**config.mk**
```make
export PLATFORM = asap7
export DESIGN_NAME = rs_mem_issue_ctrl_flat
export DESIGN_NICKNAME = d
export VERILOG_FILES = /design/src/rtl/rs_mem_issue_ctrl_if.sv /design/src/rtl/rs_mem_issue_ctrl.sv /design/src/flat_wrapper.sv
export SDC_FILE = /design/constraint.sdc
export NUM_CORES = 1
export LEC_CHECK = 0
export ABC_AREA = 1
export BUFFER_PORTS_ARGS = -buffer_cell BUFx2_ASAP7_75t_R
export CORE_UTILIZATION = 40
export CORNER = TC
export DETAILED_ROUTE_END_ITERATION = 10
export PLACE_DENSITY = 0.65
export SYNTH_ARGS = -nofsm -noshare
export SYNTH_HDL_FRONTEND = slang
export SYNTH_SLANG_ARGS = --single-unit
```
**constraint.sdc**
```tcl
# times in ps, capacitances in fF
create_clock -name clk_i -period 540 [get_ports clk_i]
set_clock_uncertainty 5 [all_clocks]
set_input_delay 162 -clock clk_i [delete_from_list [all_inputs] [get_ports clk_i]]
set_output_delay 162 -clock clk_i [all_outputs]
set_load 2 [all_outputs]
```
**src/rtl/rs_mem_issue_ctrl_if.sv**
```systemverilog
// Signal bundle between dispatch, the access-memory RS entries, the load/store
// unit and the in-order allocation/issue controller.
interface rs_mem_issue_ctrl_if #(
  parameter int ENTRY_NUM = 4,
  parameter int ENTRY_SEL = 2
);
  logic                 alloc_req_i;
  logic                 alloc_ok_o;
  logic [ENTRY_SEL-1:0] alloc_idx_o;
  logic [ENTRY_NUM-1:0] wen_o;
  logic [ENTRY_NUM-1:0] busy_o;
  logic [ENTRY_NUM-1:0] ready_vec_i;
  logic                 issue_valid_o;
  logic [ENTRY_SEL-1:0] issue_idx_o;
  logic                 exe_ready_i;
  logic                 flush_i;
  logic [ENTRY_SEL:0]   count_o;
  logic                 full_o;
  logic                 empty_o;

  // Controller side
  modport slave (
    input  alloc_req_i, ready_vec_i, exe_ready_i, flush_i,
    output alloc_ok_o, alloc_idx_o, wen_o, busy_o, issue_valid_o,
           issue_idx_o, count_o, full_o, empty_o
  );

  // Dispatch / entries / LSU side
  modport master (
    output alloc_req_i, ready_vec_i, exe_ready_i, flush_i,
    input  alloc_ok_o, alloc_idx_o, wen_o, busy_o, issue_valid_o,
           issue_idx_o, count_o, full_o, empty_o
  );
endinterface

```
**src/rtl/rs_mem_issue_ctrl.sv**
```systemverilog
// Access-memory reservation station controller: allocates entries in program
// order at the tail and issues strictly oldest-first from the head.
module rs_mem_issue_ctrl #(
  parameter int ENTRY_NUM = 4,
  parameter int ENTRY_SEL = 2
) (
  input  logic                clk_i,
  input  logic                reset_i,
  rs_mem_issue_ctrl_if.slave  bus
);

  localparam logic [ENTRY_SEL:0]   FULL_CNT = (ENTRY_SEL+1)'(ENTRY_NUM);
  localparam logic [ENTRY_NUM-1:0] ONE_HOT0 = {{(ENTRY_NUM-1){1'b0}}, 1'b1};

  logic [ENTRY_SEL-1:0] r_head;
  logic [ENTRY_SEL-1:0] r_tail;
  logic [ENTRY_SEL:0]   r_count;
  logic [ENTRY_NUM-1:0] r_busy;

  logic                 w_full;
  logic                 w_alloc_ok;
  logic                 w_alloc_fire;
  logic                 w_issue_valid;
  logic                 w_issue_fire;
  logic [ENTRY_NUM-1:0] w_wen;
  logic [ENTRY_NUM-1:0] w_clr;
  logic [ENTRY_SEL:0]   w_count_next;

  // Handshake decode; flush suppresses both alloc and issue in its cycle
  always_comb begin
    w_full        = (r_count == FULL_CNT);
    w_alloc_ok    = ~w_full;
    w_alloc_fire  = bus.alloc_req_i & w_alloc_ok & ~bus.flush_i;
    w_issue_valid = r_busy[r_head] & bus.ready_vec_i[r_head] & ~bus.flush_i;
    w_issue_fire  = w_issue_valid & bus.exe_ready_i;
    w_wen         = {ENTRY_NUM{1'b0}};
    w_clr         = {ENTRY_NUM{1'b0}};
    if (w_alloc_fire) begin
      w_wen = ONE_HOT0 << r_tail;
    end else begin
      w_wen = {ENTRY_NUM{1'b0}};
    end
    if (w_issue_fire) begin
      w_clr = ONE_HOT0 << r_head;
    end else begin
      w_clr = {ENTRY_NUM{1'b0}};
    end
    w_count_next = r_count + {{ENTRY_SEL{1'b0}}, w_alloc_fire}
                           - {{ENTRY_SEL{1'b0}}, w_issue_fire};
  end

  // Pointer, occupancy and busy-vector state; head/tail wrap naturally
  always_ff @(posedge clk_i) begin
    if (reset_i || bus.flush_i) begin
      r_head  <= {ENTRY_SEL{1'b0}};
      r_tail  <= {ENTRY_SEL{1'b0}};
      r_count <= {(ENTRY_SEL+1){1'b0}};
      r_busy  <= {ENTRY_NUM{1'b0}};
    end else begin
      r_count <= w_count_next;
      r_busy  <= (r_busy & ~w_clr) | w_wen;
      if (w_alloc_fire) begin
        r_tail <= r_tail + {{(ENTRY_SEL-1){1'b0}}, 1'b1};
      end
      if (w_issue_fire) begin
        r_head <= r_head + {{(ENTRY_SEL-1){1'b0}}, 1'b1};
      end
    end
  end

  assign bus.alloc_ok_o    = w_alloc_ok;
  assign bus.alloc_idx_o   = r_tail;
  assign bus.wen_o         = w_wen;
  assign bus.busy_o        = r_busy;
  assign bus.issue_valid_o = w_issue_valid;
  assign bus.issue_idx_o   = r_head;
  assign bus.count_o       = r_count;
  assign bus.full_o        = w_full;
  assign bus.empty_o       = (r_count == {(ENTRY_SEL+1){1'b0}});

endmodule

```
**src/flat_wrapper.sv**
```systemverilog
// flat-port wrapper written by rule: the top's interface ports become plain ports
module rs_mem_issue_ctrl_flat 
#(
  parameter int ENTRY_NUM = 4,
  parameter int ENTRY_SEL = 2
)
  (clk_i, reset_i, bus_alloc_req_i, bus_ready_vec_i, bus_exe_ready_i, bus_flush_i, bus_alloc_ok_o, bus_alloc_idx_o, bus_wen_o, bus_busy_o, bus_issue_valid_o, bus_issue_idx_o, bus_count_o, bus_full_o, bus_empty_o);
  rs_mem_issue_ctrl_if #(.ENTRY_NUM(ENTRY_NUM), .ENTRY_SEL(ENTRY_SEL)) bus_i ();
  input  logic clk_i;
  input  logic reset_i;
  input wire logic [$bits(bus_i.alloc_req_i)-1:0] bus_alloc_req_i;
  input wire logic [$bits(bus_i.ready_vec_i)-1:0] bus_ready_vec_i;
  input wire logic [$bits(bus_i.exe_ready_i)-1:0] bus_exe_ready_i;
  input wire logic [$bits(bus_i.flush_i)-1:0] bus_flush_i;
  output wire logic [$bits(bus_i.alloc_ok_o)-1:0] bus_alloc_ok_o;
  output wire logic [$bits(bus_i.alloc_idx_o)-1:0] bus_alloc_idx_o;
  output wire logic [$bits(bus_i.wen_o)-1:0] bus_wen_o;
  output wire logic [$bits(bus_i.busy_o)-1:0] bus_busy_o;
  output wire logic [$bits(bus_i.issue_valid_o)-1:0] bus_issue_valid_o;
  output wire logic [$bits(bus_i.issue_idx_o)-1:0] bus_issue_idx_o;
  output wire logic [$bits(bus_i.count_o)-1:0] bus_count_o;
  output wire logic [$bits(bus_i.full_o)-1:0] bus_full_o;
  output wire logic [$bits(bus_i.empty_o)-1:0] bus_empty_o;
  assign bus_i.alloc_req_i = bus_alloc_req_i;
  assign bus_i.ready_vec_i = bus_ready_vec_i;
  assign bus_i.exe_ready_i = bus_exe_ready_i;
  assign bus_i.flush_i = bus_flush_i;
  assign bus_alloc_ok_o = bus_i.alloc_ok_o;
  assign bus_alloc_idx_o = bus_i.alloc_idx_o;
  assign bus_wen_o = bus_i.wen_o;
  assign bus_busy_o = bus_i.busy_o;
  assign bus_issue_valid_o = bus_i.issue_valid_o;
  assign bus_issue_idx_o = bus_i.issue_idx_o;
  assign bus_count_o = bus_i.count_o;
  assign bus_full_o = bus_i.full_o;
  assign bus_empty_o = bus_i.empty_o;
  rs_mem_issue_ctrl #(.ENTRY_NUM(ENTRY_NUM), .ENTRY_SEL(ENTRY_SEL)) u_core (.clk_i(clk_i), .reset_i(reset_i), .bus(bus_i));
endmodule
```
**asap7_excerpts/config.mk**
```make
# From asap7/config.mk (excerpt)
# A value set with ?= is a default, which the design's own settings replace.
export DONT_USE_CELLS          = *x1p*_ASAP7* *xp*_ASAP7*
export DONT_USE_CELLS          += SDF* ICG*
export MIN_ROUTING_LAYER       ?= M2
export MIN_CLK_ROUTING_LAYER   ?= M4
export MAX_ROUTING_LAYER       ?= M7
```
**asap7_excerpts/tech.lef**
```lef
# From asap7/lef/asap7_tech_1x_201209.lef (excerpt)
LAYER M2
  TYPE ROUTING ;
  DIRECTION HORIZONTAL ;
  WIDTH 0.018 ;
  PITCH 0.045 0.036 ;
END M2
LAYER M3
  TYPE ROUTING ;
  DIRECTION VERTICAL ;
  PITCH 0.036 ;
  WIDTH 0.018 ;
END M3
LAYER M4
  TYPE ROUTING ;
  DIRECTION HORIZONTAL ;
  PITCH 0.048 ;
  WIDTH 0.024 ;
END M4
LAYER M5
  TYPE ROUTING ;
  DIRECTION VERTICAL ;
  PITCH 0.048 ;
  WIDTH 0.024 ;
END M5
LAYER M6
  TYPE ROUTING ;
  DIRECTION HORIZONTAL ;
  PITCH 0.064 ;
  WIDTH 0.032 ;
END M6
LAYER M7
  TYPE ROUTING ;
  DIRECTION VERTICAL ;
  PITCH 0.064 ;
  WIDTH 0.032 ;
  TYPE ROUTING ;
  DIRECTION VERTICAL ;
END M7
# From asap7/lef/asap7sc7p5t_28_R_1x_220121a.lef (excerpt)
SITE asap7sc7p5t
  CLASS CORE ;
  SIZE 0.054 BY 0.270 ;
END asap7sc7p5t
```
**asap7_excerpts/setRC.tcl**
```tcl
# From asap7/setRC.tcl (excerpt)
# Resistance in kohm and capacitance in fF, per um of wire. Final timing uses extracted values instead.
set_layer_rc -layer M2 -resistance 4.62311E-02 -capacitance 1.84542E-01
set_layer_rc -layer M3 -resistance 3.63251E-02 -capacitance 1.53955E-01
set_layer_rc -layer M4 -resistance 2.03083E-02 -capacitance 1.89434E-01
set_layer_rc -layer M5 -resistance 1.93005E-02 -capacitance 1.71593E-01
set_layer_rc -layer M6 -resistance 1.18619E-02 -capacitance 1.76146E-01
set_layer_rc -layer M7 -resistance 1.25311E-02 -capacitance 1.47030E-01
set_wire_rc -signal -resistance 3.23151E-02 -capacitance 1.73323E-01
set_wire_rc -clock -resistance 5.13971E-02 -capacitance 1.44549E-01
```
**asap7_excerpts/cells.lib**
```liberty
/* An excerpt, not the whole library; the values are those that the flow read. It holds, for a
   selection of cell families, the type with the most total area after synthesis (run 1). Some cells
   of the worst setup path after synthesis (run 1) are included. Some of that path's arcs have their
   delay table, with only the index points near the path's slews and loads. The other tables are
   samples, cut to their first index points. All files have the units and conditions of the first.
   Other cells, attributes and tables are omitted. */
/* asap7/lib/NLDM/asap7sc7p5t_AO_RVT_TT_nldm_211120.lib.gz */
library (asap7sc7p5t_AO_RVT_TT_nldm_211120) {
  delay_model : table_lookup;
  capacitive_load_unit (1,ff);
  leakage_power_unit : "1pW";
  time_unit : "1ps";
  voltage_unit : "1V";
  nom_temperature : 25;
  nom_voltage : 0.7;
  operating_conditions (PVT_0P7V_25C) {
    process : 1;
    temperature : 25;
    voltage : 0.7;
  }
  cell (AOI21x1_ASAP7_75t_R) {
    area : 0.11664;
    leakage_power () {
      value : 126.959;
    }
    pin (Y) {
      direction : output;
      function : "(!A1 * !B) + (!A2 * !B)";
      max_capacitance : 23.04;
    }
    pin (A1) {
      direction : input;
      capacitance : 1.11252;
      rise_capacitance : 1.09883;
      fall_capacitance : 1.11252;
    }
    pin (A2) {
      direction : input;
      capacitance : 0.963289;
      rise_capacitance : 0.963289;
      fall_capacitance : 0.962465;
    }
    pin (B) {
      direction : input;
      capacitance : 1.13437;
      rise_capacitance : 1.13437;
      fall_capacitance : 1.1324;
    }
  }
}
/* asap7/lib/NLDM/asap7sc7p5t_INVBUF_RVT_TT_nldm_220122.lib.gz */
library (asap7sc7p5t_INVBUF_RVT_TT_nldm_211120) {
  lu_table_template (delay_template_7x7_x1) {
    variable_1 : input_net_transition;
    variable_2 : total_output_net_capacitance;
  }
  cell (INVx1_ASAP7_75t_R) {
    area : 0.04374;
    pin (Y) {
      direction : output;
      function : "!A";
      max_capacitance : 46.08;
      timing () {
        related_pin : "A";
        timing_sense : negative_unate;
        timing_type : combinational;
        cell_rise (delay_template_7x7_x1) {
          index_1 ("5, 10, 20, 40, 80");
          index_2 ("1.44, 2.88");
          values ( \
            "9.84125, 15.5755", \
            "11.6159, 17.3129", \
            "15.2686, 21.1646", \
            "20.6986, 28.2361", \
            "28.1233, 38.7407" \
          );
        }
      }
    }
    pin (A) {
      direction : input;
      capacitance : 0.619928;
      rise_capacitance : 0.619928;
      fall_capacitance : 0.619647;
    }
  }
  cell (INVx3_ASAP7_75t_R) {
    area : 0.0729;
    pin (Y) {
      direction : output;
      function : "!A";
      max_capacitance : 92.16;
      timing () {
        related_pin : "A";
        timing_sense : negative_unate;
        timing_type : combinational;
        cell_fall (delay_template_7x7_x1) {
          index_1 ("10, 20, 40");
          index_2 ("2.88, 5.76");
          values ( \
            "8.34563, 11.4836", \
            "10.9878, 14.9703", \
            "14.5221, 19.9901" \
          );
        }
      }
    }
    pin (A) {
      direction : input;
      capacitance : 1.76686;
      rise_capacitance : 1.76574;
      fall_capacitance : 1.76686;
    }
  }
}
/* asap7/lib/NLDM/asap7sc7p5t_OA_RVT_TT_nldm_211120.lib.gz */
library (asap7sc7p5t_OA_RVT_TT_nldm_211120) {
  cell (OAI21x1_ASAP7_75t_R) {
    area : 0.11664;
    leakage_power () {
      value : 140.085;
    }
    pin (Y) {
      direction : output;
      function : "(!A1 * !A2) + (!B)";
      max_capacitance : 46.08;
    }
    pin (A1) {
      direction : input;
      capacitance : 1.1124;
      rise_capacitance : 1.1124;
      fall_capacitance : 1.09705;
    }
    pin (A2) {
      direction : input;
      capacitance : 0.952497;
      rise_capacitance : 0.952497;
      fall_capacitance : 0.952422;
    }
    pin (B) {
      direction : input;
      capacitance : 1.25069;
      rise_capacitance : 1.24855;
      fall_capacitance : 1.25069;
    }
  }
}
/* asap7/lib/NLDM/asap7sc7p5t_SEQ_RVT_TT_nldm_220123.lib */
library (asap7sc7p5t_SEQ_RVT_TT_nldm_220123) {
  power_lut_template (passive_power_template_7x1) {
    variable_1 : input_transition_time;
  }
  cell (DFFHQNx1_ASAP7_75t_R) {
    area : 0.2916;
    leakage_power () {
      value : 229.737;
    }
    pin (QN) {
      direction : output;
      function : "IQN";
      max_capacitance : 46.08;
    }
    pin (CLK) {
      direction : input;
      capacitance : 0.474736;
      rise_capacitance : 0.474467;
      fall_capacitance : 0.474736;
      internal_power () {
        when : "(!D * !QN)";
        fall_power (passive_power_template_7x1) {
          index_1 ("5, 10, 20");
          values ( \
            "0.573837, 0.570405, 0.564506" \
          );
        }
      }
    }
    pin (D) {
      direction : input;
      capacitance : 0.558822;
      rise_capacitance : 0.558822;
      fall_capacitance : 0.555706;
    }
    ff (IQN,IQNN) {
      clocked_on : "CLK";
      next_state : "!D";
    }
  }
}
/* asap7/lib/NLDM/asap7sc7p5t_SIMPLE_RVT_TT_nldm_211120.lib.gz */
library (asap7sc7p5t_SIMPLE_RVT_TT_nldm_211120) {
  lu_table_template (delay_template_7x7_x1) {
    variable_1 : input_net_transition;
    variable_2 : total_output_net_capacitance;
  }
  cell (AND3x4_ASAP7_75t_R) {
    area : 0.20412;
    pin (Y) {
      direction : output;
      function : "(A * B * C)";
      max_capacitance : 184.32;
      timing () {
        related_pin : "C";
        timing_sense : positive_unate;
        timing_type : combinational;
        cell_rise (delay_template_7x7_x1) {
          index_1 ("20, 40");
          index_2 ("2.88, 5.76");
          values ( \
            "31.2124, 35.4305", \
            "34.5504, 38.8005" \
          );
        }
      }
    }
    pin (A) {
      direction : input;
      capacitance : 0.994911;
      rise_capacitance : 0.993495;
      fall_capacitance : 0.994911;
    }
    pin (B) {
      direction : input;
      capacitance : 0.952843;
      rise_capacitance : 0.952843;
      fall_capacitance : 0.916372;
    }
    pin (C) {
      direction : input;
      capacitance : 0.984791;
      rise_capacitance : 0.984791;
      fall_capacitance : 0.947261;
    }
  }
  cell (NAND2x1_ASAP7_75t_R) {
    area : 0.08748;
    leakage_power () {
      value : 91.2355;
    }
    pin (Y) {
      direction : output;
      function : "(!A) + (!B)";
      max_capacitance : 46.08;
    }
    pin (A) {
      direction : input;
      capacitance : 0.990183;
      rise_capacitance : 0.990183;
      fall_capacitance : 0.953971;
    }
    pin (B) {
      direction : input;
      capacitance : 0.990331;
      rise_capacitance : 0.988843;
      fall_capacitance : 0.990331;
    }
  }
  cell (OR3x1_ASAP7_75t_R) {
    area : 0.08748;
    pin (Y) {
      direction : output;
      function : "(A) + (B) + (C)";
      max_capacitance : 46.08;
      timing () {
        related_pin : "A";
        timing_sense : positive_unate;
        timing_type : combinational;
        cell_fall (delay_template_7x7_x1) {
          index_1 ("10, 20");
          index_2 ("1.44, 2.88");
          values ( \
            "30.3813, 36.3023", \
            "33.2429, 39.1567" \
          );
        }
      }
    }
    pin (A) {
      direction : input;
      capacitance : 0.591509;
      rise_capacitance : 0.591509;
      fall_capacitance : 0.589412;
    }
    pin (B) {
      direction : input;
      capacitance : 0.553062;
      rise_capacitance : 0.541743;
      fall_capacitance : 0.553062;
    }
    pin (C) {
      direction : input;
      capacitance : 0.553348;
      rise_capacitance : 0.540973;
      fall_capacitance : 0.553348;
    }
  }
}
```
Word level (Yosys, flattened, before mapping)
Cells that the tools add are included.

Latch bits: 0. Bits of input ports: 9. Word-level logic and storage cells: 30. Output and inout bits: 19. Memories: 0. RAM bits: 0. ROM bits: 0. Flip-flop bits (word level): 11.

Mux-type cells: 6. Order comparisons: 1. $mul: 0. Bitwise gates (word level): 10. Reduce and logical (&&, ||, !) cells: 2. Equal/unequal tests: 1. Shifts and indexed selects: 2. Add/subtract/negate cells: 4. Divide/modulo/power cells: 0.

Operator list (count): two-way mux 4 bit (2); << shifter 1 x 2 -> 4 bit, first input constant (2); AND 1 bit (5); adder 2 x 1 -> 2 bit, second input constant (2); AND 4 bit (1); binary-select mux 1 bit (select 2 bit) (2); NOT 4 bit (1); OR 4 bit (1); adder 3 x 1 -> 3 bit (1); equality test 3 bit, second input constant (1); logical NOT 3 bit (1); less-than comparator 2 x 3 -> 1 bit, second input constant (1); subtractor 3 x 1 -> 3 bit (1); two-way mux 1 bit (2); NOT 1 bit (2); logical OR 1 bit (1).

Depth between registers and ports, before layout
Gate-level depths: netlist (run 1).

Depth after elaboration: 9. Depth in mapped cells: 11.

Worst setup path after synthesis (run 1)
No wires, ideal clock.

Path kind: input to output. Start: input bus_flush_i. End: output bus_wen_o[3]. Path slack: 99.0 ps. Path buffers: 0. Data required time: 373.0 ps. Cell stages on the path: 5. Data arrival time: 274.0 ps. Cells stage by stage: INVx1 > AND3x4 > INVx3 > OR3x1 > INVx1.

Cells in the longest elaborated chain, start to end: 3.

RTL lines: start, declared (RTL line flat_wrapper.sv:14) `input wire logic [$bits(bus_i.flush_i)-1:0] bus_flush_i;`; NOT 1 bit (RTL line rs_mem_issue_ctrl.sv:33) `w_alloc_fire = bus.alloc_req_i & w_alloc_ok & ~bus.flush_i;`; AND 1 bit (RTL line rs_mem_issue_ctrl.sv:33); two-way mux 4 bit (RTL line rs_mem_issue_ctrl.sv:38) `if (w_alloc_fire) begin`; end, declared (RTL line flat_wrapper.sv:17) `output wire logic [$bits(bus_i.wen_o)-1:0] bus_wen_o;`.

No other way between the ends.

Final worst setup path (run 1)
Ends and elaborated chain as after synthesis.

Use of the excerpt's cells after synthesis (run 1)
Instances and area: DFFHQNx1 (count 11, area 3.208 um^2); AOI21x1 (count 12, area 1.400 um^2); OAI21x1 (count 12, area 1.400 um^2); NAND2x1 (count 11, area 0.962 um^2); INVx1 (count 16, area 0.700 um^2); AND3x4 (count 2, area 0.408 um^2); OR3x1 (count 3, area 0.262 um^2); INVx3 (count 2, area 0.146 um^2); other types (15) (count 33, area 3.835 um^2); all cells (count 102, area 12.320 um^2).

Worst setup path after synthesis (run 1), arc by arc
No wires, ideal clock.

Path kind: input to output. Arrival at the input port: 162.0 ps.

Arc by arc: INVx1 (arc A to Y, transitions fall to rise, slew at the input 0.0 ps, load capacitance 2.23 fF, cell delay 11.2 ps); AND3x4 (arc C to Y, transitions rise to rise, slew at the input 21.5 ps, load capacitance 5.63 fF, cell delay 35.5 ps); INVx3 (arc A to Y, transitions rise to fall, slew at the input 20.6 ps, load capacitance 4.01 fF, cell delay 12.7 ps); OR3x1 (arc A to Y, transitions fall to fall, slew at the input 13.9 ps, load capacitance 2.17 fF, cell delay 34.5 ps); INVx1 (arc A to Y, transitions fall to rise, slew at the input 21.9 ps, load capacitance 2.00 fF, cell delay 18.1 ps).

Data arrival time: 274.0 ps. Data required time: 373.0 ps. Path slack: 99.0 ps.

==> impl_summary.txt, run 1 <==
----------------------------------------------------
[Cells and area]
  Fraction of final layout cells sized beyond drive strength 1 ... 39.7%
  Net count of the finished layout ... 142
  Synth-to-Final Area Change ... 26.0%
  Diode insertion count for antenna repair ... 0
  Number of inserted filler cells in the final layout ... 173
  Most frequent cells in the layout ... BUFx2_ASAP7_75t_R, INVx1_ASAP7_75t_R, OAI21x1_ASAP7_75t_R, AOI21x1_ASAP7_75t_R
  Leading cell type in the layout, fill and taps excluded ... BUFx2_ASAP7_75t_R

[Timing]
  Final-report setup violation count ... 0
  Final-layout setup total negative slack ... 0 ps
  Number of hold-slack violations in the final timing report ... 0
  Final Slew Violations ... 0
  Max-slew headroom at the worst pin ... 51.5%
  Period minus WS final ... 488 ps
  Max Fclk ... 2050 MHz
  Worst Max-Slew Pin Slew ... 155 ps
  Final clock period utilization by the worst path ... 90.3%
  Setup repair after global routing missed its margin ... no

[Placement]
  Port buffer count ... 27
  DP Wirelength ... 180 µm
  Final estimated routing congestion in global placement ... 0.481

[Clock network]
  Count of instances resized after the clock tree is built ... 0
  Root buffer cell ... BUFx2_ASAP7_75t_R
  Later-pin clock latency in the skew report ... 42 ps
  Max H-tree Level ... 1
  Clock tree from TritonCTS ... built
  TritonCTS buffer count ... 3
  Hold bufs inserted after CTS ... 0
  Bufs on Longest Clock Path ... 2
  Clock sink count ... 11
  Clock-pin slew reported for the worst setup and hold paths after clock tree synthesis ... 21 ps
  Post-CTS Repair Setup Buffers ... 0

[Setup path]
  Critical-path cell with the highest stage delay ... AND3x4_ASAP7_75t_R
  Worst-path fanout max ... 5
  Required arrival time at the worst endpoint ... 373 ps
  Cells along the critical path ... BUFx2 > INVx1 > AND3x4 > INVx3 > OR3x1 > INVx1 > BUFx2
  Type of element launching the critical path ... primary input
  Path type of the worst setup path ... in2out
  Critical Path AT ... 321 ps
  Maximum single-stage delay on the critical path ... 36 ps
  WP buf/inv ... 5
  Cell family with the largest share of critical-path delay ... buffers and inverters
  Kind of end point of the critical path ... output port

[Detailed routing]
  Post-route DRC ... 0
  1st-iter DRT viols ... 19
  WL per Instance ... 1.25 µm
  Number of detailed-route iterations in the first pass ... 2
  Total vias in the final route ... 843
  Via density per instance ... 4.93
  Total Wirelength ... 213 µm
  Final antenna-violating net count ... 0

[Pwr]
  Post-layout total power ... 55.3 µW
  Worst IR drop on VDD ... 0.00141 V
  Leakage ... 14.3 nW
  Pwr per Cell Area ... 3560 mW/mm²

[Floorplan]
  Die outline area ... 57.0 µm²
  Row count ... 20
  Core region area ... 29.7 µm²
  Height of the chip ... 7.55 µm
  Top-level I/O count ... 28
  Die X ... 7.55 µm
  Initial core utilization ... 41.4%

[Global route]
  Global-route wire length before repair ... 385 µm
  Tot GR Track Use ... 5.16%
  Via count of the first global-routing pass ... 926
  Largest net degree at the start of global routing ... 14
  Global route total overflow ... 0

[Synth]
  Count of synthesis-stage warnings from yosys ... 1
  Combined area of all synthesized cells ... 12.3 µm²
  Proportion of synthesized chip area in sequential cells ... 26.0%
  Post-Syn Instances ... 102
  Yosys reg bits ... 11
  Number of distinct library cells after synthesis ... 23
  Net count after synthesis ... 112
  Mean area per synthesized cell ... 0.121 µm²

[Hold path]
  Worst min-delay path category ... reg2reg

[Run]
  Max-cap violation count ... 0

[Run status]
  Status ... complete, no violations

----------------------------------------------------
[through the flow]
stage	area [µm²]	utilization (%)	cells	hold slack (ps)	setup WS (ps)
after CTS	15.5	52.2	171	63.5	52.9
after floorplan	12.3	-	102	60.3	99.0
after global routing	15.5	52.2	171	66.5	45.2
after global placement	15.1	50.8	167	62.8	54.6
after detailed placement	15.1	50.8	167	62.9	53.7
final	15.5	52.2	171	63.2	52.5
[registers in the layout, summed over array words and instances, names as in the netlist]
signal	flops
u_core.bus.alloc_idx_o	2
u_core.bus.issue_idx_o	2
u_core.bus.busy_o	4
u_core.bus.count_o	3
[worst min-delay path, stage by stage, from the launching register on]
cell and delay, ps:
DFFHQNx1_ASAP7_75t_R 58, NAND2x1_ASAP7_75t_R 11, AND3x1_ASAP7_75t_R 14
[power breakdown]
group | leakage, nW | total (mW) | switching, mW | internal [mW]
clock | 0.512 | 0.0222 | 0.00876 | 0.0134
sequential | 2.42 | 0.0249 | 0.000458 | 0.0244
combinational | 11.4 | 0.00829 | 0.00492 | 0.00336
[cells in the mapped netlist]
master,n,share of area [%]
INVx1_ASAP7_75t_R,16,5.7
AOI21x1_ASAP7_75t_R,12,11
OAI21x1_ASAP7_75t_R,12,11
DFFHQNx1_ASAP7_75t_R,11,26
NAND2x1_ASAP7_75t_R,11,7.8
NOR2x1_ASAP7_75t_R,9,6.4
NOR2x2_ASAP7_75t_R,4,4.7
AND3x1_ASAP7_75t_R,3,2.1
INVx4_ASAP7_75t_R,3,2.1
OR3x1_ASAP7_75t_R,3,2.1
AND2x2_ASAP7_75t_R,2,1.4
AND3x4_ASAP7_75t_R,2,3.3
INVx2_ASAP7_75t_R,2,0.95
INVx3_ASAP7_75t_R,2,1.2
NAND2x2_ASAP7_75t_R,2,2.4
AO21x1_ASAP7_75t_R,1,0.71
BUFx12f_ASAP7_75t_R,1,2.1
BUFx3_ASAP7_75t_R,1,0.71
FAx1_ASAP7_75t_R,1,1.7
NAND3x2_ASAP7_75t_R,1,2.4
OA21x2_ASAP7_75t_R,1,0.83
XNOR2x2_ASAP7_75t_R,1,1.3
XOR2x2_ASAP7_75t_R,1,1.3
[final timing paths]
check	depth (start not counted)	slack (ps)	to	startpoint
setup / recovery	7	52	bus_wen_o[3]	bus_flush_i
hold / removal	2	63	u_core.bus.alloc_idx_o[0]	u_core.bus.alloc_idx_o[0]
setup reg to reg	10	157	u_core.bus.count_o[2]	u_core.bus.issue_idx_o[0]
hold reg to reg	2	63	u_core.bus.alloc_idx_o[0]	u_core.bus.alloc_idx_o[0]
[per-layer routing]
layer | track usage [%] | vias up | wire length, µm
M1 | - | 370 | -
M2 | 10.5 | 419 | 87
M3 | 10.0 | 36 | 97
M4 | 2.23 | 18 | 14
M5 | 2.57 | 0 | 12
M6 | 0 | 0 | 0
M7 | 0 | - | 0
[cell type report]
type,instances,area [µm²],area share (%)
clock buffers,4,0.423,2.72
inverters,23,1.22,7.89
multi-input cells,66,7.54,48.5
flip-flops and latches,11,3.21,20.7
well taps,40,1.17,7.51
repair buffers,27,1.97,12.7
[logic make-up after synthesis]
logic type / share of synthesized area, %
xor gates and xnor gates: 2.60
buffers and inverters: 12.8
DFF: 26.0
AOI/OAI and AO/OA: 24.3
and+or+nand+nor: 32.7
adders and majority gates: 1.66
Note: power is estimated with default switching activity, not from simulation.
==> run 2: changes to the inputs <==
Settings changed: CAP_MARGIN from default to 20, PLACE_DENSITY 0.65 to 0.62.
==> impl_summary.txt, run 2 (same netlist as run 1, synthesis figures left out) <==
----------------------------------------------------
[Run status]
  Status ... complete, no violations (unchanged)

[Timing]
  Final-report setup violation count ... 0 (unchanged)
  Max-slew headroom at the worst pin ... 53.4% (was 51.5%)
  Final clock period utilization by the worst path ... 90.3% (about the same)
  Number of hold-slack violations in the final timing report ... 0 (unchanged)
  Worst Max-Slew Pin Slew ... 149 ps (was 155 ps)
  Period minus WS final ... 488 ps (about the same)
  Setup repair after global routing missed its margin ... no (unchanged)
  Final-layout setup total negative slack ... 0 ps (unchanged)
  Final Slew Violations ... 0 (unchanged)
  Max Fclk ... 2050 MHz (about the same)

[Clock network]
  Clock-pin slew reported for the worst setup and hold paths after clock tree synthesis ... 21 ps (about the same)
  Clock sink count ... 11 (unchanged)
  Hold bufs inserted after CTS ... 0 (unchanged)
  Max H-tree Level ... 1 (unchanged)
  Post-CTS Repair Setup Buffers ... 0 (unchanged)
  Count of instances resized after the clock tree is built ... 0 (unchanged)
  Later-pin clock latency in the skew report ... 42 ps (about the same)
  Bufs on Longest Clock Path ... 2 (unchanged)
  Clock tree from TritonCTS ... built (unchanged)
  TritonCTS buffer count ... 3 (unchanged)
  Root buffer cell ... BUFx2_ASAP7_75t_R (unchanged)

[Setup path]
  Required arrival time at the worst endpoint ... 373 ps (about the same)
  Worst-path fanout max ... 5 (unchanged)
  Critical Path AT ... 321 ps (about the same)
  Critical-path cell with the highest stage delay ... AND3x4_ASAP7_75t_R (unchanged)
  Type of element launching the critical path ... primary input (unchanged)
  Path type of the worst setup path ... in2out (unchanged)
  Cell family with the largest share of critical-path delay ... buffers and inverters (unchanged)
  Kind of end point of the critical path ... output port (unchanged)
  Cells along the critical path ... BUFx2 > INVx1 > AND3x4 > INVx3 > OR3x1 > INVx1 > BUFx2 (unchanged)
  Worst setup slack for register-to-register paths ... 160 ps (was 157 ps)
  WP buf/inv ... 5 (unchanged)
  Maximum single-stage delay on the critical path ... 36 ps (about the same)

[Global route]
  Global-route wire length before repair ... 369 µm (was 385 µm)
  Tot GR Track Use ... 5.11% (was 5.16%)
  Largest net degree at the start of global routing ... 14 (unchanged)
  Global route total overflow ... 0 (unchanged)
  Via count of the first global-routing pass ... 901 (was 926)

[Floorplan]
  Core region area ... 29.7 µm² (unchanged)
  Initial core utilization ... 41.4% (unchanged)
  Row count ... 20 (unchanged)
  Die outline area ... 57.0 µm² (unchanged)
  Top-level I/O count ... 28 (unchanged)
  Die X ... 7.55 µm (unchanged)
  Height of the chip ... 7.55 µm (unchanged)

[Placement]
  DP Wirelength ... 177 µm (was 180 µm)
  Cell total after placement ... 167 (unchanged)
  Port buffer count ... 27 (unchanged)
  Final estimated routing congestion in global placement ... 0.483 (was 0.481)

[Detailed routing]
  WL per Instance ... 1.22 µm (was 1.25 µm)
  Total Wirelength ... 209 µm (was 213 µm)
  Final antenna-violating net count ... 0 (unchanged)
  Via density per instance ... 5.05 (was 4.93)
  Post-route DRC ... 0 (unchanged)
  Number of detailed-route iterations in the first pass ... 2 (unchanged)
  Total vias in the final route ... 863 (was 843)
  1st-iter DRT viols ... 3 (was 19)

[Cells and area]
  Number of flip-flops in the largest register ... 4 (unchanged)
  Total area of multi-input combinational cells ... 7.54 µm² (unchanged)
  Most frequent cells in the layout ... BUFx2_ASAP7_75t_R, INVx1_ASAP7_75t_R, OAI21x1_ASAP7_75t_R, AOI21x1_ASAP7_75t_R (unchanged)
  Fraction of final layout cells sized beyond drive strength 1 ... 39.7% (unchanged)
  Synth-to-Final Area Change ... 26.0% (unchanged)
  Net count of the finished layout ... 142 (unchanged)
  Register Area ... 3.21 µm² (unchanged)
  Leading cell type in the layout, fill and taps excluded ... BUFx2_ASAP7_75t_R (unchanged)
  Diode insertion count for antenna repair ... 0 (unchanged)
  Number of inserted filler cells in the final layout ... 180 (was 173)
  Non-filler instance count after layout ... 171 (unchanged)

[Pwr]
  Pwr per Cell Area ... 3560 mW/mm² (about the same)
  Worst IR drop on VDD ... 0.00125 V (was 0.00141 V)
  Leakage ... 14.3 nW (unchanged)

[Run]
  Max-cap violation count ... 0 (unchanged)

[Hold path]
  Worst min-delay path category ... reg2reg (unchanged)

----------------------------------------------------
-- run 2: cell counts in the layout (fill, tap and decap cells not counted) --
No cell type changed its count.
-- run 2: area by class of cell --
class / count / share of cell area (%)
clock buffer: 4 / 2.72
inverter: 23 / 7.89
multi-input combinational: 66 / 48.5
sequential: 11 / 20.7
tap: 40 / 7.51
timing repair buffer: 27 / 12.7
-- run 2: through the flow --
stage               utilization (%)  instance area, µm²  worst slack (ps)  hold slack [ps]  total power [mW]
global route                   52.2                15.5              45.7             65.3            0.0572
finish                         52.2                15.5              52.2             62.6            0.0553
global placement               50.8                15.1              54.9             63.3            0.0342
CTS                            52.2                15.5              52.6             63.0            0.0558
detailed placement             50.8                15.1              53.9             63.2            0.0342
floorplan                         -                12.3              99.0             60.3            0.0316
-- run 2: tightest hold or removal path: stages (launching register included) --
cell                  delay [ps]
DFFHQNx1_ASAP7_75t_R          58
NAND2x1_ASAP7_75t_R           11
AND3x1_ASAP7_75t_R            14
-- run 2: layer usage --
metal | up-vias | track usage, % | wire (µm)
M7 | - | 0 | 0
M6 | 0 | 0 | 0
M5 | 0 | 2.94 | 11
M4 | 18 | 2.30 | 19
M3 | 43 | 9.17 | 96
M2 | 432 | 10.9 | 81
M1 | 370 | - | -
-- run 2: path summary, 6_finish.rpt --
kind,start,to,depth (start not counted)
worst max register to register,u_core.bus.issue_idx_o[0],u_core.bus.count_o[2],10
worst max-delay path,bus_flush_i,bus_wen_o[3],7
worst min-delay path,u_core.bus.alloc_idx_o[0],u_core.bus.alloc_idx_o[0],2
worst min register to register,u_core.bus.alloc_idx_o[0],u_core.bus.alloc_idx_o[0],2
-- run 2: power by group --
group	switching, mW	internal (mW)
logic	0.00489	0.00336
registers	0.000444	0.0244
clock network	0.00881	0.0134
==> run 3: changes to the inputs <==
Settings changed: CELL_PAD_IN_SITES_DETAIL_PLACEMENT from default to 2, CELL_PAD_IN_SITES_GLOBAL_PLACEMENT from default to 2, CORE_UTILIZATION 40 to 34, PLACE_DENSITY 0.62 to 0.82.
==> impl_summary.txt, run 3 (same netlist as run 1, synthesis figures left out) <==
----------------------------------------------------
[Pwr]
  Worst IR drop on VDD ... 0.000605 V (was 0.00125 V)
  Pwr per Cell Area ... 3170 mW/mm² (was 3560 mW/mm²)
  Leakage ... 14.1 nW (was 14.3 nW)

[Setup path]
  Type of element launching the critical path ... primary input (unchanged)
  Required arrival time at the worst endpoint ... 373 ps (about the same)
  Path type of the worst setup path ... in2out (unchanged)
  Critical Path AT ... 324 ps (was 321 ps)
  Kind of end point of the critical path ... output port (unchanged)
  Worst-path fanout max ... 5 (unchanged)

[Detailed routing]
  1st-iter DRT viols ... 5 (was 3)
  Number of detailed-route iterations in the first pass ... 2 (unchanged)
  Final antenna-violating net count ... 0 (unchanged)
  Total vias in the final route ... 898 (was 863)
  Total Wirelength ... 250 µm (was 209 µm)
  WL per Instance ... 1.45 µm (was 1.22 µm)
  Post-route DRC ... 0 (unchanged)
  Via density per instance ... 5.19 (was 5.05)

[Cells and area]
  Most frequent cells in the layout ... BUFx2_ASAP7_75t_R, INVx1_ASAP7_75t_R, OAI21x1_ASAP7_75t_R, AOI21x1_ASAP7_75t_R (unchanged)
  Number of inserted filler cells in the final layout ... 248 (was 180)
  Number of flip-flops in the largest register ... 4 (unchanged)
  Post-layout instance area ... 15.5 µm² (about the same)
  Fraction of final layout cells sized beyond drive strength 1 ... 39.7% (unchanged)
  Diode insertion count for antenna repair ... 0 (unchanged)
  Register Area ... 3.21 µm² (unchanged)
  Leading cell type in the layout, fill and taps excluded ... BUFx2_ASAP7_75t_R (unchanged)
  Synth-to-Final Area Change ... 25.4% (was 26.0%)
  Final Util ... 45.9% (was 52.2%)
  Total area of multi-input combinational cells ... 7.54 µm² (unchanged)
  Net count of the finished layout ... 142 (unchanged)

[Placement]
  DP Wirelength ... 213 µm (was 177 µm)
  Port buffer count ... 27 (unchanged)
  Final estimated routing congestion in global placement ... 0.480 (was 0.483)
  Standard cell area after detailed placement ... 15.2 µm² (was 15.1 µm²)

[Clock network]
  Hold bufs inserted after CTS ... 0 (unchanged)
  Count of instances resized after the clock tree is built ... 0 (unchanged)
  Clock-pin slew reported for the worst setup and hold paths after clock tree synthesis ... 21 ps (about the same)
  Clock tree from TritonCTS ... built (unchanged)
  Later-pin clock latency in the skew report ... 40 ps (was 42 ps)
  Clock sink count ... 11 (unchanged)
  Max H-tree Level ... 1 (unchanged)
  TritonCTS buffer count ... 3 (unchanged)
  Root buffer cell ... BUFx2_ASAP7_75t_R (unchanged)
  Post-CTS Repair Setup Buffers ... 0 (unchanged)
  Bufs on Longest Clock Path ... 2 (unchanged)

[Global route]
  Via count of the first global-routing pass ... 988 (was 901)
  Tot GR Track Use ... 5.11% (about the same)
  Global-route wire length before repair ... 436 µm (was 369 µm)
  Largest net degree at the start of global routing ... 14 (unchanged)
  Global route total overflow ... 0 (unchanged)

[Timing]
  Max Fclk ... 2040 MHz (was 2050 MHz)
  Number of hold-slack violations in the final timing report ... 0 (unchanged)
  Final clock period utilization by the worst path ... 90.9% (was 90.3%)
  Final-layout setup total negative slack ... 0 ps (unchanged)
  Worst Max-Slew Pin Slew ... 149 ps (about the same)
  Setup repair after global routing missed its margin ... no (unchanged)
  Final Slew Violations ... 0 (unchanged)
  Max-slew headroom at the worst pin ... 53.3% (was 53.4%)
  Period minus WS final ... 491 ps (was 488 ps)
  Final-report setup violation count ... 0 (unchanged)

[Floorplan]
  Core region area ... 33.7 µm² (was 29.7 µm²)
  Top-level I/O count ... 28 (unchanged)
  Die outline area ... 64.3 µm² (was 57.0 µm²)
  Initial core utilization ... 36.6% (was 41.4%)
  Row count ... 21 (was 20)
  Height of the chip ... 8.02 µm (was 7.55 µm)
  Die X ... 8.02 µm (was 7.55 µm)

[Run status]
  Status ... complete, no violations (unchanged)

[Hold path]
  Worst min-delay path category ... reg2reg (unchanged)

[Run]
  Max-cap violation count ... 0 (unchanged)

----------------------------------------------------
[run 3: cell types whose count changed in the layout (fill, tap and decap cells not counted)]
| cell | delta |
|---|---|
| BUFx2_ASAP7_75t_R | +1 |
| BUFx10_ASAP7_75t_R | -1 |
[run 3: per-layer routing]
layer	global-route usage, %	vias up	wire, µm
M7	0	-	0
M6	0	0	0
M4	2.20	13	17
M1	-	371	-
M2	10.6	478	103
M5	1.58	0	9
M3	10.5	36	119
[run 3: metrics by stage]
step | instances | total power [mW] | hold WS [ps] | setup slack, ps
finish | 173 | 0.0490 | 63.3 | 48.9
global route | 173 | 0.0503 | 66.7 | 42.6
CTS | 173 | 0.0495 | 63.3 | 48.6
detailed placement | 169 | 0.0344 | 62.7 | 49.1
global placement | 169 | 0.0342 | 63.5 | 54.4
floorplan | 102 | 0.0316 | 60.3 | 99.0
[run 3: critical path, cell delays in order]
cell and delay, ps:
BUFx2_ASAP7_75t_R 20, INVx1_ASAP7_75t_R 17, AND3x4_ASAP7_75t_R 36, INVx3_ASAP7_75t_R 14
OR3x1_ASAP7_75t_R 38, INVx1_ASAP7_75t_R 13, BUFx2_ASAP7_75t_R 22
[run 3: final cells by class]
cell class | instances | share of cell area (%)
multi-input combinational | 66 | 48.8
sequential | 11 | 20.8
timing repair buffer | 27 | 12.7
inverter | 23 | 7.92
tap | 42 | 7.92
clock buffer | 4 | 1.89
[run 3: final timing paths]
check / from / end / slack (ps) / cells past startpoint
setup / recovery: bus_flush_i / bus_wen_o[3] / 49 / 7
hold reg to reg: u_core.bus.alloc_idx_o[0] / u_core.bus.alloc_idx_o[0] / 63 / 2
hold / removal: u_core.bus.alloc_idx_o[0] / u_core.bus.alloc_idx_o[0] / 63 / 2
setup reg to reg: u_core.bus.issue_idx_o[0] / u_core.bus.count_o[2] / 163 / 10
[run 3: report_power, final]
group          internal (mW)  switching (mW)
combinational        0.00336         0.00498
clock                0.00751         0.00825
sequential            0.0244        0.000458
total                 0.0353          0.0137
